--- src/rtl/keccak_ctrl_fsm_p.sv ---
// Control FSM for the Keccak-f[1600] datapath: sequences absorb, permute and squeeze
// for SHA3-256/512 and SHAKE128/256 with rounds-per-cycle unrolling and XOF squeeze.
module keccak_ctrl_fsm_p #(
  parameter int unsigned NR_ROUNDS = 24,
  parameter int unsigned RPC       = 1,
  parameter int unsigned LEN_W     = 32
) (
  input  logic             clk,
  input  logic             rst,
  input  logic             abort,
  input  logic [1:0]       mode_in,
  input  logic [LEN_W-1:0] len_in,
  input  logic             blk_valid,
  input  logic             blk_last,
  output logic             blk_ready,
  output logic             state_we,
  output logic             absorb_sel,
  output logic             zero_state,
  output logic             perm_en,
  output logic [4:0]       round_idx,
  output logic [10:0]      rate_bits,
  output logic [1:0]       mode_q,
  output logic             out_valid,
  input  logic             out_ready,
  output logic [10:0]      out_bits,
  output logic             out_last,
  output logic             busy
);

  localparam int unsigned NCYC = NR_ROUNDS / RPC;
  localparam int unsigned RC_W = (NCYC > 1) ? $clog2(NCYC) : 1;
  localparam logic [RC_W-1:0] RC_LAST = RC_W'(NCYC - 1);

  typedef enum logic [2:0] {StInit, StIdle, StAbsorb, StPerm, StSqueeze} state_e;

  state_e           state_q, state_d;
  logic [RC_W-1:0]  rc_q, rc_d;
  logic [LEN_W-1:0] rem_q, rem_d;
  logic             last_q, last_d;
  logic             sqz_q, sqz_d;
  logic [1:0]       mode_d;
  logic [LEN_W-1:0] rate_ext;
  logic             rem_fits;

  always_comb begin
    unique case (mode_q)
      2'b00:   rate_bits = 11'd1088;
      2'b01:   rate_bits = 11'd576;
      2'b10:   rate_bits = 11'd1344;
      default: rate_bits = 11'd1088;
    endcase
  end

  assign rate_ext  = LEN_W'(rate_bits);
  assign rem_fits  = (rem_q <= rate_ext);
  assign round_idx = 5'(rc_q * RPC);
  assign busy      = (state_q != StIdle);

  always_comb begin
    state_d    = state_q;
    rc_d       = rc_q;
    rem_d      = rem_q;
    last_d     = last_q;
    sqz_d      = sqz_q;
    mode_d     = mode_q;
    blk_ready  = 1'b0;
    state_we   = 1'b0;
    absorb_sel = 1'b0;
    zero_state = 1'b0;
    perm_en    = 1'b0;
    out_valid  = 1'b0;
    out_bits   = '0;
    out_last   = 1'b0;

    case (state_q)
      StInit: begin
        zero_state = 1'b1;
        state_we   = 1'b1;
        state_d    = StIdle;
      end

      StIdle: begin
        blk_ready = ~abort;
        if (blk_valid && blk_ready) begin
          mode_d = mode_in;
          unique case (mode_in)
            2'b00:   rem_d = LEN_W'(256);
            2'b01:   rem_d = LEN_W'(512);
            default: rem_d = len_in;
          endcase
          last_d     = blk_last;
          state_we   = 1'b1;
          absorb_sel = 1'b1;
          rc_d       = '0;
          sqz_d      = 1'b0;
          state_d    = StPerm;
        end
      end

      StAbsorb: begin
        blk_ready = ~abort;
        if (blk_valid && blk_ready) begin
          last_d     = blk_last;
          state_we   = 1'b1;
          absorb_sel = 1'b1;
          rc_d       = '0;
          sqz_d      = 1'b0;
          state_d    = StPerm;
        end
      end

      StPerm: begin
        perm_en  = 1'b1;
        state_we = 1'b1;
        if (rc_q == RC_LAST) begin
          rc_d    = '0;
          state_d = (sqz_q || last_q) ? StSqueeze : StAbsorb;
        end else begin
          rc_d = rc_q + RC_W'(1);
        end
      end

      StSqueeze: begin
        out_valid = ~abort;
        out_bits  = rem_fits ? 11'(rem_q) : rate_bits;
        out_last  = rem_fits;
        if (out_valid && out_ready) begin
          if (out_last) begin
            state_d = StInit;
          end else begin
            rem_d   = rem_q - rate_ext;
            sqz_d   = 1'b1;
            rc_d    = '0;
            state_d = StPerm;
          end
        end
      end

      default: state_d = StInit;
    endcase

    if (abort) state_d = StInit;

    // INIT always presents the same context as reset, whatever path led there.
    if (state_d == StInit) begin
      rc_d   = '0;
      rem_d  = '0;
      last_d = 1'b0;
      sqz_d  = 1'b0;
      mode_d = 2'b00;
    end
  end

  always_ff @(posedge clk or negedge rst) begin
    if (!rst) begin
      state_q <= StInit;
      rc_q    <= '0;
      rem_q   <= '0;
      last_q  <= 1'b0;
      sqz_q   <= 1'b0;
      mode_q  <= 2'b00;
    end else begin
      state_q <= state_d;
      rc_q    <= rc_d;
      rem_q   <= rem_d;
      last_q  <= last_d;
      sqz_q   <= sqz_d;
      mode_q  <= mode_d;
    end
  end

endmodule
--- config.mk ---
export PLATFORM = asap7
export DESIGN_NAME = keccak_ctrl_fsm_p
export DESIGN_NICKNAME = d
export VERILOG_FILES = /design/src/rtl/keccak_ctrl_fsm_p.sv
export SDC_FILE = /design/constraint.sdc
export NUM_CORES = 1
export LEC_CHECK = 0
export BUFFER_PORTS_ARGS = -buffer_cell BUFx2_ASAP7_75t_R
export CAP_MARGIN = 20
export CORE_MARGIN = 1
export CORE_UTILIZATION = 51
export CORNER = BC
export CTS_CLUSTER_DIAMETER = 15
export DETAILED_ROUTE_END_ITERATION = 7
export GPL_TIMING_DRIVEN = 0
export HOLD_SLACK_MARGIN = 12.0
export MAX_ROUTING_LAYER = M5
export PLACE_DENSITY_LB_ADDON = 0.15
export RECOVER_POWER = 50
export SLEW_MARGIN = 20
export SYNTH_ARGS = -nofsm -noshare
export SYNTH_HDL_FRONTEND = slang
export SYNTH_SLANG_ARGS = --single-unit
--- constraint.sdc ---
# times in ps, capacitances in fF
create_clock -name clk -period 300 [get_ports clk]
set_clock_uncertainty 10 [all_clocks]
set_input_delay 15 -clock clk [delete_from_list [all_inputs] [get_ports clk]]
set_output_delay 15 -clock clk [all_outputs]
set_load 3 [all_outputs]
==> results.md, run 1 <==
- Gpl congestion: 0.619
- Post-Syn Area: approximately 48 um^2
- Via count: 4353
- Register area share after synthesis: 34.6%
- M3 WL: 645 um
- Final WS setup: -5.49 ps
- Place WS: -22.4 ps
- Maximum clock path buffer count: 2
- Max-cap viol count: 0
- Die H: 11.7 um
- Setup violations, final: 27
- Failing checks: setup timing
- Wirelength per Cell: 1.81 um
- Final core utilization: 74.2%
- M4 wire length: 108 um
- RSZ-0062 raised after global routing: yes
- P per Cell Area: 8610 mW/mm^2
- Post-Syn Area per Cell: 0.130 um^2
- Worst skew pair latency: 41 ps
- Reg2Reg Depth: 11
- Initial Util: between 50 and 60%
- TritonCTS clock tree: done
- Post-Route WL: around 1200 um
- IO buf count: 67
- DIE AREA: 137 um^2
- Num ports: 77
- Crit start category: register
- Fmax: around 3300 MHz
- Rows: 35
- Worst Path Arrival: 323 ps
- Largest net degree at the start of global routing: 45
- Diodes inserted: 0
- Minimum clock period: 305 ps
- Flop-to-flop setup slack: -5 ps
- Syn Inst Count: 372
- Post-synth cell types: 40
- Yosys warnings: 1
- Htree depth: 2
- Root Driver: BUFx2
- Drt first pass iters: 3
- Worst Max-Slew Pin Slew: about 160 ps
- M2 WL: 429 um
- Hold Violations, Final: 0
- Worst Hold Class: in -> reg
- Layout area overhead: 40.7%
- Req. time, crit path: around 320 ps
- Net count reported at finish: around 660
- Clk sinks: 44
- Vias in the first global route: 4297
- Worst IR drop on VDD: 3.41 mV
- Max-slew violation count: 0
- Initial DRC count: 54
- Vias per Instance: 6.36
- GR Util All Layers: 14.4%
- Num CTS Buffers: 5
- Fraction of layout cells with a size suffix above 1: 52.3%
- Max layer used: M5
- GRT overflow: 0
- Reg clk slew, reported paths: 28 ps
- Min-Delay Path Depth: 5
- Global-route wire length before repair: 1960 um
- Post-DP HPWL: 834 um
- Critical-path maximum fanout: 10
- Run status: finished with violations
- Drt drc: 0
- Leak pwr: 0.0407 uW
- Routed Antenna Nets: 0
- Die X: 11.7 um
- Critical path class: reg -> reg
- CP endpoint kind: register
- Max-slew headroom: roughly 50%
- Tcrit/Tclk final: 102%
- Synth Register Bits: 44
- Core Area: 91.3 um^2
per-layer routing:
| layer | track usage, % | vias to the layer above |
|---|---|---|
| M1 | - | 1708 |
| M2 | 23.3 | 2326 |
| M3 | 24.5 | 267 |
| M4 | 2.23 | 52 |
| M5 | 3.20 | 0 |
| M6 | - | 0 |
| M7 | - | - |
repair_timing:
action                                  4_1_cts  5_1_grt
pin swaps                                    21        6
setup buffers                                12        7
endpoints found under the hold margin        82        5
endpoints found under the setup margin       53       53
gates resized for setup                      19       12
hold buffers                                 96        2
gates cloned                                  1        0
worst max-delay path, cell delays in order (launching register included):
cell         delay (ps)
DFFASRHQNx1          50
NAND2x1              19
FAx1                 21
OA21x2               24
OR3x1                21
AO32x2               34
NAND3x2              20
BUFx3                19
AO21x2               21
BUFx6f               17
AND3x1               19
AO21x1               12
worst paths after layout:
| path | startpoint | end |
|---|---|---|
| max | rem_q[6]$_DFFE_PN0P_ | rem_q[26]$_DFFE_PN0P_ |
| min | len_in[26] | rem_q[26]$_DFFE_PN0P_ |
| max reg2reg | rem_q[6]$_DFFE_PN0P_ | rem_q[26]$_DFFE_PN0P_ |
| min reg2reg | rc_q[2]$_DFFE_PN0P_ | rc_q[2]$_DFFE_PN0P_ |
| max in group asynchronous | rst | rem_q[8]$_DFFE_PN0P_ |
| min in group asynchronous | rst | rem_q[25]$_DFFE_PN0P_ |
logic make-up after synthesis:
family	Yosys count	synth area share, %
XOR/XNOR	22	7.35
adder cells (fa/ha/maj)	3	0.968
AND/OR/NAND/NOR	114	21.9
other	2	0.182
AO/OA/AOI/OAI	111	26.1
flip-flops	44	34.6
buffers and inverters	76	8.90
per-stage QoR:
stage	cell area [um^2]	TNS (ps)	std cells	hold WS [ps]	power [uW]
global placement	57.3	-571	559	16.7	419
floorplan	50.4	0	422	-11.9	379
detailed placement	57.3	-652	559	17.1	421
CTS	66.7	-66.4	675	12.6	573
global route	67.8	-361	684	12.7	601
finish	67.8	-75.7	684	13.8	584
cells in the final DEF, fill, tap and decap left out, types with 3 or more instances in the layout:
cell and instances:
OR3x1 13, INVx1 47, AOI21x1 10, AND2x2 33
NAND2x1 10, TIEHIx1 45, OA21x2 13, AO22x1 22
AND4x1 10, TIELOx1 7, OR2x2 4, BUFx2 182
AO32x1 5, BUFx3 20, OA211x2 8, AO22x2 8
OAI21x1 9, AND3x1 29, DFFASRHQNx1 44, BUFx6f 13
AO21x2 3, NOR2x1 4, XNOR2x2 20, AO21x1 29
synthesized netlist by cell type:
cell | instances | area (um^2)
AND2x4 | 1 | 0.146
INVx1 | 49 | 2.14
AO221x1 | 1 | 0.146
TIEHIx1 | 1 | 0.0437
OA21x2 | 13 | 1.33
OR4x1 | 2 | 0.204
AO21x2 | 1 | 0.102
AO22x1 | 22 | 2.89
BUFx2 | 21 | 1.53
OR3x1 | 13 | 1.14
BUFx3 | 1 | 0.0875
OR5x1 | 1 | 0.117
AO32x2 | 1 | 0.131
NAND2x1 | 10 | 0.875
FAx1 | 1 | 0.204
OA211x2 | 8 | 0.933
XOR2x2 | 1 | 0.160
AND5x1 | 2 | 0.233
NAND2x2 | 1 | 0.146
NOR2x1 | 4 | 0.350
NAND3x2 | 1 | 0.292
AND2x2 | 34 | 2.97
INVx4 | 2 | 0.175
XNOR2x2 | 20 | 3.21
AND4x1 | 10 | 1.02
INVx2 | 1 | 0.0583
AO21x1 | 31 | 2.71
AOI21x1 | 10 | 1.17
XNOR2x1 | 1 | 0.175
DFFASRHQNx1 | 44 | 16.7
TIELOx1 | 1 | 0.0437
BUFx6f | 2 | 0.292
OAI21x1 | 9 | 1.05
AO22x2 | 8 | 1.17
OA31x2 | 1 | 0.219
MAJx2 | 2 | 0.262
AO32x1 | 5 | 0.583
AND3x1 | 31 | 2.71
OAI22x1 | 1 | 0.146
OR2x2 | 4 | 0.350
flip-flops by register name, summed over array words and instances (netlist names):
name,flops
last_q,1
mode_q,2
rc_q,5
rem_q,32
sqz_q,1
state_q,3
layout make-up:
class,instances,area (um^2)
buffer,24,2.07
clock buffer,7,0.671
fill,465,23.5
inverter,52,2.42
multi-input combinational,250,27.3
sequential,44,16.7
tap,70,2.04
tie,52,2.27
timing repair buffer,185,14.4
power by group:
| group | total (uW) | internal [uW] | switching (uW) |
|---|---|---|---|
| registers | 168 | 150 | 17.2 |
| clock network | 119 | 49.5 | 69.8 |
| logic | 297 | 167 | 130 |
No activity file was read; power rests on OpenSTA's default activity.
==> run 2: changes to the inputs <==
--- a/config.mk
+++ b/config.mk
@@ -5,6 +5,7 @@
 export SDC_FILE = /design/constraint.sdc
 export NUM_CORES = 1
 export LEC_CHECK = 0
+export ABC_AREA = 1
 export BUFFER_PORTS_ARGS = -buffer_cell BUFx2_ASAP7_75t_R
 export CAP_MARGIN = 20
 export CORE_MARGIN = 1
==> results.md, run 2 <==
- Root Driver: BUFx2
- Crit path from: mode_q[0]$_DFFE_PN0P_
- RSZ-0062 raised after global routing: yes
- Initial Util: 52.6% (-0.13 points)
- Max-slew headroom: 49.0% (-1.3 points)
- P per Cell Area: 10700 mW/mm^2 (+24%)
- Worst skew pair latency: 40 ps (about the same)
- Num CTS Buffers: 5 (unchanged)
- Most frequent cells in the layout: BUFx2 (217), INVx1 (54), TIEHIx1 (45), DFFASRHQNx1 (44), BUFx3 (34)
- Minimum clock period: 303 ps (-2.47 ps)
- HP Start: len_in[7]
- Max-cap viol count: 0 (unchanged)
- Maximum clock path buffer count: 2 (unchanged)
- Post-DP HPWL: 819 um (-1.8%)
- Max reg flops: 32 (unchanged)
- Diodes inserted: 0 (unchanged)
- Hold endpoint: rem_q[7]$_DFFE_PN0P_
- Syn Inst Count: 384 (+3.2%)
- Synth Register Bits: 44 (unchanged)
- Crit start category: register
- Critical path class: reg -> reg
- Fraction of layout cells with a size suffix above 1: 50.1% (-2.2 points)
- Reg clk slew, reported paths: 27 ps (-2 ps)
- FILL cells: 471 (+1.3%)
- TritonCTS clock tree: done
- Via count: 4577 (+5.1%)
- Wirelength per Cell: 1.65 um (-8.8%)
- Vias per Instance: 6.11 (-4.0%)
- Gpl congestion: 0.606 (-2.1%)
- Top cell type's share of synthesized area: 33.0% (-1.6 points)
- Die H: 12.0 um (+2.0%)
- CP endpoint kind: register
- Register area share after synthesis: 33.0% (-1.6 points)
- IO buf count: 68 (+1.5%)
- Yosys warnings: 1 (unchanged)
- Async SR Flop Fraction: 100% (unchanged)
- DIE AREA: 143 um^2 (+4.1%)
- Worst Hold Class: in -> reg
- GR Util All Layers: 14.3% (-0.077 points)
- Largest net degree at the start of global routing: 45 (unchanged)
- Drt first pass iters: 4 (+1)
- M2 WL: 428 um (-0.23%)
- GRT overflow: 0 (unchanged)
- M4 GRT Util: 2.82% (+0.58 points)
- Clk sinks: 44 (unchanged)
- Area leader, netlist: DFFASRHQNx1
- Commonest non-fill, non-tap cell in the layout: BUFx2
- Max-slew violation count: 0 (unchanged)
- Req. time, crit path: 326 ps (+8 ps)
- Hold_ws: 13.1 ps (-0.650 ps)
- Worst IR drop on VDD: 3.97 mV (+16%)
- Min-Delay Path Depth: 6 (+1)
- Fmax: 3300 MHz (+0.82%)
- Die X: 12.0 um (+2.0%)
- Worst Path Arrival: 329 ps (+6 ps)
- Layout area overhead: 49.1%
- Failing checks: setup timing
- Crit path cell chain: INVx4, NOR2x2, INVx2, FAx1, INVx1, OAI21x1, AOI21x1, AOI21x1, AND2x4, AOI211x1, OAI21x1, BUFx6f, NAND2x2, BUFx6f, OAI22x1
- Net count reported at finish: 717 (+9.5%)
- Hold Violations, Final: 0 (unchanged)
- M2 usage: 23.0% (-0.26 points)
- Slowest cell delay on critical path: 54 ps (+4 ps)
- M3 WL: 648 um (+0.47%)
- Num ports: 77 (unchanged)
- Global-route wire length before repair: 2000 um (+2.2%)
- Largest cells by area after synthesis: DFFASRHQNx1 (33%), OAI22x1 (6.9%), AOI21x1 (6.2%)
- Critical-path maximum fanout: 5 (-5)
- Synth cell count leaders: INVx1 (57), DFFASRHQNx1 (44), NAND2x1 (31)
- Post-Syn Area per Cell: 0.132 um^2 (+1.6%)
- Tcrit/Tclk final: 101% (-0.82 points)
- Worst path slowest cell: DFFASRHQNx1
- Rows: 36 (+2.9%)
- M3 Resource Use GR: 24.6% (+0.060 points)
- Largest registers: rem_q: 32 flops, rc_q: 5 flops, state_q: 3 flops
- R2R Path End: rem_q[9]$_DFFE_PN0P_
- Core Area: 96.1 um^2 (+5.2%)
- Htree depth: 2 (unchanged)
- Most flop-heavy register: rem_q
- Drt drc: 0 (unchanged)
- Final WS setup: -3.02 ps (+2.47 ps)
- Post-Syn Area: 50.5 um^2 (+4.9%)
- Routed Antenna Nets: 0 (unchanged)
- Setup violations, final: 23 (-15%)
- Flop-to-flop setup slack: -3 ps (+2 ps)
- Post-Route WL: 1240 um (about the same)
- Worst Max-Slew Pin Slew: 163 ps (+4.08 ps)
- Gr busiest metal: M3
- R2R Path Start: mode_q[0]$_DFFE_PN0P_
- Run status: finished with violations
- Vias in the first global route: 4450 (+3.6%)
- Leak pwr: 0.0434 uW (+6.6%)
- Reg2Reg Depth: 15 (+4)
- Place WS: -35.3 ps (-12.8 ps)
- Top FF cell, synth: DFFASRHQNx1
- M4 wire length: 110 um (+1.9%)
- Initial DRC count: 39 (-28%)
- Post-synth cell types: 36 (-10%)
- Count leader, synth: INVx1
==> run 2: cells by family (layout without fill, tap and decap cells) <==
group / count (synthesis) / in the layout / share of synthesized area [%]
buffers and inverters: 86 / 329 / 9.60
other: 2 / 52 / 0.173
adder cells (fa/ha/maj): 1 / 1 / 0.404
AO/OA/AOI/OAI: 109 / 109 / 26.8
XOR/XNOR: 17 / 17 / 5.39
AND/OR/NAND/NOR: 125 / 125 / 24.7
flip-flops: 44 / 44 / 33.0
==> run 2: worst max path at each step <==
stage,cells after the start,to
after floorplan,15,rem_q[0]$_DFFE_PN0P_
after global placement,15,rem_q[3]$_DFFE_PN0P_
after detailed placement,15,rem_q[4]$_DFFE_PN0P_
after CTS,14,rem_q[28]$_DFFE_PN0P_
after global routing,15,rem_q[9]$_DFFE_PN0P_
final,15,rem_q[9]$_DFFE_PN0P_
==> run 2: final cells by class <==
cell class	count	area, um^2	share of cell area, %
repair buffers	235	18.5	24.6
inverters	60	2.77	3.68
tie cells	52	2.27	3.02
clock buffers	8	0.685	0.909
multi-input cells	252	29.7	39.5
flip-flops and latches	44	16.7	22.1
well taps	72	2.10	2.79
plain buffers	26	2.57	3.40
==> run 2: where the power goes <==
group | leakage (uW) | switching [uW] | internal, uW
Combinational | 0.0383 | 246 | 239
Sequential | 0.00461 | 28.5 | 175
Clock | 0.000457 | 68.8 | 46.0
==> run 2: layer usage <==
layer / part of all wire [%] / up-vias
M6: 0 / 0
M5: 3.9 / 0
M7: 0 / -
M1: - / 1797
M3: 52 / 267
M4: 8.9 / 52
M2: 35 / 2461
==> run 2: through the flow <==
stage	total power, uW	util (%)	TNS (ps)	cell area [um^2]	instances
final	803	78.5	-30.5	75.4	749
after CTS	779	76.5	-4.19	73.5	736
after global routing	829	78.5	-374	75.4	749
after floorplan	517	-	-550	52.8	434
after global placement	567	62.3	-1140	59.9	574
after detailed placement	571	62.3	-1282	59.9	574
==> run 2: critical path, delay by kind of cell (launching register included) <==
kind | cells | cell delay [ps]
AO/OA/AOI/OAI | 6 | 91
buffers and inverters | 5 | 72
flip-flops | 1 | 54
AND/OR/NAND/NOR | 3 | 49
adder cells (fa/ha/maj) | 1 | 17
==> run 2: timing repair <==
item,4_1_cts,5_1_grt
resized for setup,20,18
gates cloned,3,0
hold buffers,123,9
setup buffers,28,5
hold endpoints to repair,81,9
setup endpoints to repair,52,51
pin swaps,15,21
==> run 3: changes to the inputs <==
--- a/config.mk
+++ b/config.mk
@@ -6,13 +6,13 @@
 export NUM_CORES = 1
 export LEC_CHECK = 0
 export ABC_AREA = 1
-export BUFFER_PORTS_ARGS = -buffer_cell BUFx2_ASAP7_75t_R
 export CAP_MARGIN = 20
 export CORE_MARGIN = 1
-export CORE_UTILIZATION = 51
+export CORE_UTILIZATION = 55
 export CORNER = BC
 export CTS_CLUSTER_DIAMETER = 15
 export DETAILED_ROUTE_END_ITERATION = 7
+export DONT_BUFFER_PORTS = 1
 export GPL_TIMING_DRIVEN = 0
 export HOLD_SLACK_MARGIN = 12.0
 export MAX_ROUTING_LAYER = M5
==> constraint.sdc (replaced) <==
# times in ps, capacitances in fF
create_clock -name clk -period 270 [get_ports clk]
set_clock_uncertainty 10 [all_clocks]
set_input_delay 13.5 -clock clk [delete_from_list [all_inputs] [get_ports clk]]
set_output_delay 13.5 -clock clk [all_outputs]
set_load 3 [all_outputs]
==> results.md, run 3 (same netlist as run 2, synthesis figures left out) <==
- Run status: finished with violations
- Failing checks: setup timing
- Final Power: 910 uW (+13%)
- Critical path class: reg -> reg
- Largest net degree at the start of global routing: 45 (unchanged)
- M3 WL: 748 um (+15%)
- IO buf count: 0 (-100%)
- Max-cap viol count: 0 (unchanged)
- Layout area overhead: 47.6%
- Post-Route WL: 1350 um (+9.2%)
- Via count: 4606 (+0.63%)
- Hold Violations, Final: 0 (unchanged)
- WP buf/inv: 5 (unchanged)
- Fmax: 3140 MHz (-5.0%)
- Drt first pass iters: 4 (unchanged)
- Fraction of layout cells with a size suffix above 1: 49.8% (-0.23 points)
- Htree depth: 2 (unchanged)
- GRT overflow: 0 (unchanged)
- Worst path slowest cell: DFFASRHQNx1
- Area after DPL: 54.9 um^2 (-8.4%)
- Worst Path Arrival: 347 ps (+19 ps)
- Reg clk slew, reported paths: 35 ps (+9 ps)
- Num CTS Buffers: 5 (unchanged)
- Setup violations, final: 52 (+130%)
- Drt drc: 0 (unchanged)
- Worst IR drop on VDD: 3.93 mV (-0.91%)
- Vias per Instance: 6.45 (+5.6%)
- Crit path cell chain: INVx4, NOR2x2, INVx2, FAx1, INVx1, OAI21x1, AOI21x1, AOI21x1, AND2x4, AOI211x1, OAI21x1, BUFx6f, NAND2x2, BUFx6f, OAI22x1
- CP endpoint kind: register
- RSZ-0062 raised after global routing: yes
- Largest registers: rem_q: 32 flops, rc_q: 5 flops, state_q: 3 flops
- Die H: 11.6 um (-3.1%)
- Gpl congestion: 0.606 (about the same)
- Maximum clock path buffer count: 2 (unchanged)
- Net count reported at finish: 684 (-4.6%)
- Num ports: 77 (unchanged)
- GR Util All Layers: 14.8% (+0.52 points)
- Tcrit/Tclk final: 118% (+17 points)
- Commonest non-fill, non-tap cell in the layout: BUFx2
- Final Instance Area: 74.6 um^2 (-0.97%)
- Most frequent cells in the layout: BUFx2 (199), INVx1 (53), TIEHIx1 (45), DFFASRHQNx1 (44), NAND2x1 (30)
- Initial DRC count: 49 (+26%)
- Initial Util: 56.0% (+3.3 points)
- Core Area: 90.3 um^2 (-6.0%)
- Routed Antenna Nets: 0 (unchanged)
- Final WS setup: -48.9 ps (-45.9 ps)
- Delay-heaviest family, CP: compound AO/OA/AOI/OAI gates
- Leak pwr: 0.0422 uW (-2.7%)
- Slowest cell delay on critical path: 55 ps (about the same)
- Clk sinks: 44 (unchanged)
- DIE AREA: 134 um^2 (-6.1%)
- Die X: 11.6 um (-3.1%)
- Diodes inserted: 0 (unchanged)
- Most flop-heavy register: rem_q
- Crit start category: register
- Worst Max-Slew Pin Slew: 157 ps (-6.10 ps)
- Wirelength per Cell: 1.89 um (+15%)
- Minimum clock period: 319 ps (+15.9 ps)
- Placed Cells incl. Taps: 504 (-12%)
- Worst Hold Class: in -> async
- M2 WL: 429 um (+0.23%)
- Global-route wire length before repair: 2000 um (-0.35%)
- Post-DP HPWL: 778 um (-5.1%)
- FILL cells: 381 (-19%)
- Vias in the first global route: 4188 (-5.9%)
- Layout Cells excl Fill: 714 (-4.7%)
- Req. time, crit path: 298 ps (-27 ps)
- TritonCTS clock tree: done
- Rows: 35 (-2.8%)
- Max reg flops: 32 (unchanged)
- Critical-path maximum fanout: 6 (+1)
- Max-slew headroom: 50.9% (+1.9 points)
- Max-slew violation count: 0 (unchanged)
- Worst skew pair latency: 44 ps (+3 ps)
- Root Driver: BUFx2
- P per Cell Area: 12200 mW/mm^2 (+14%)
- M4 wire length: 125 um (+14%)
run 3: cell count changes in the layout (fill, tap and decap cells not counted), moves of 8 or more:
| cell | previous run | this run |
|---|---|---|
| BUFx2 | 217 | 199 |
| AND3x4 | 0 | 8 |
| BUFx3 | 34 | 17 |
| AND3x1 | 26 | 18 |
run 3: final timing paths:
path                                  startpoint                     to  slack, ps  cells after the start
setup / recovery           mode_q[0]$_DFFE_PN0P_  rem_q[20]$_DFFE_PN0P_        -49                     15
hold / removal                               rst  rem_q[13]$_DFFE_PN0P_         12                      4
setup reg to reg           mode_q[0]$_DFFE_PN0P_  rem_q[20]$_DFFE_PN0P_        -49                     15
hold reg to reg              rc_q[3]$_DFFE_PN0P_    rc_q[3]$_DFFE_PN0P_         29                      1
max in group asynchronous                    rst    rc_q[4]$_DFFE_PN0P_        196                      4
min in group clk                       len_in[2]   rem_q[2]$_DFFE_PN0P_         15                      7
run 3: routing by layer:
metal,track usage (%),vias up,part of all wire [%]
M7,-,-,0
M6,-,0,0
M5,2.77,0,3.3
M4,2.56,60,9.3
M3,25.5,317,55
M2,24.0,2503,32
M1,-,1726,-
run 3: cell type report:
cell class	count	area (um^2)	share of cell area (%)
Clock buffer	6	0.598	0.801
Multi-Input combinational cell	252	31.3	41.9
Timing Repair Buffer	202	16.1	21.6
Buffer	26	2.68	3.59
Tie cell	52	2.27	3.05
Sequential cell	44	16.7	22.3
Inverter	60	2.80	3.75
Clock inverter	2	0.160	0.215
Tap cell	70	2.04	2.73
run 3: per-stage QoR:
step           util, %  TNS, ps  hold WS, ps  setup slack [ps]
3_3_place_gp      60.7    -2844        -12.1             -73.0
4_1_cts           76.4    -1888        -21.2             -44.3
3_5_place_dp      60.7    -2902        -12.1             -74.9
6_report          82.6    -2149         12.1             -48.9
5_1_grt           82.6    -2718         14.6             -59.0
2_1_floorplan        -    -1775        -13.4             -47.0
run 3: timing repair:
item                       4_1_cts  5_1_grt
pin swaps                       24       12
setup endpoints to repair       53       55
setup buffers                   22        1
hold endpoints to repair        88       32
cloned                           5        0
gates resized for setup         56        9
hold buffers                   109       66
run 3: worst register-to-register path, delay by kind of cell (launching register included):
kind                       cells  stage delay [ps]
adders and majority gates      1               18
buffers and inverters          5               82
DFF                            1               55
AOI/OAI and AO/OA              6               93
and+or+nand+nor                3               57
run 3: where the power goes:
part | switching (uW) | internal, uW | total, uW
clock | 89.0 | 55.3 | 144
combinational | 282 | 256 | 538
sequential | 33.7 | 194 | 228
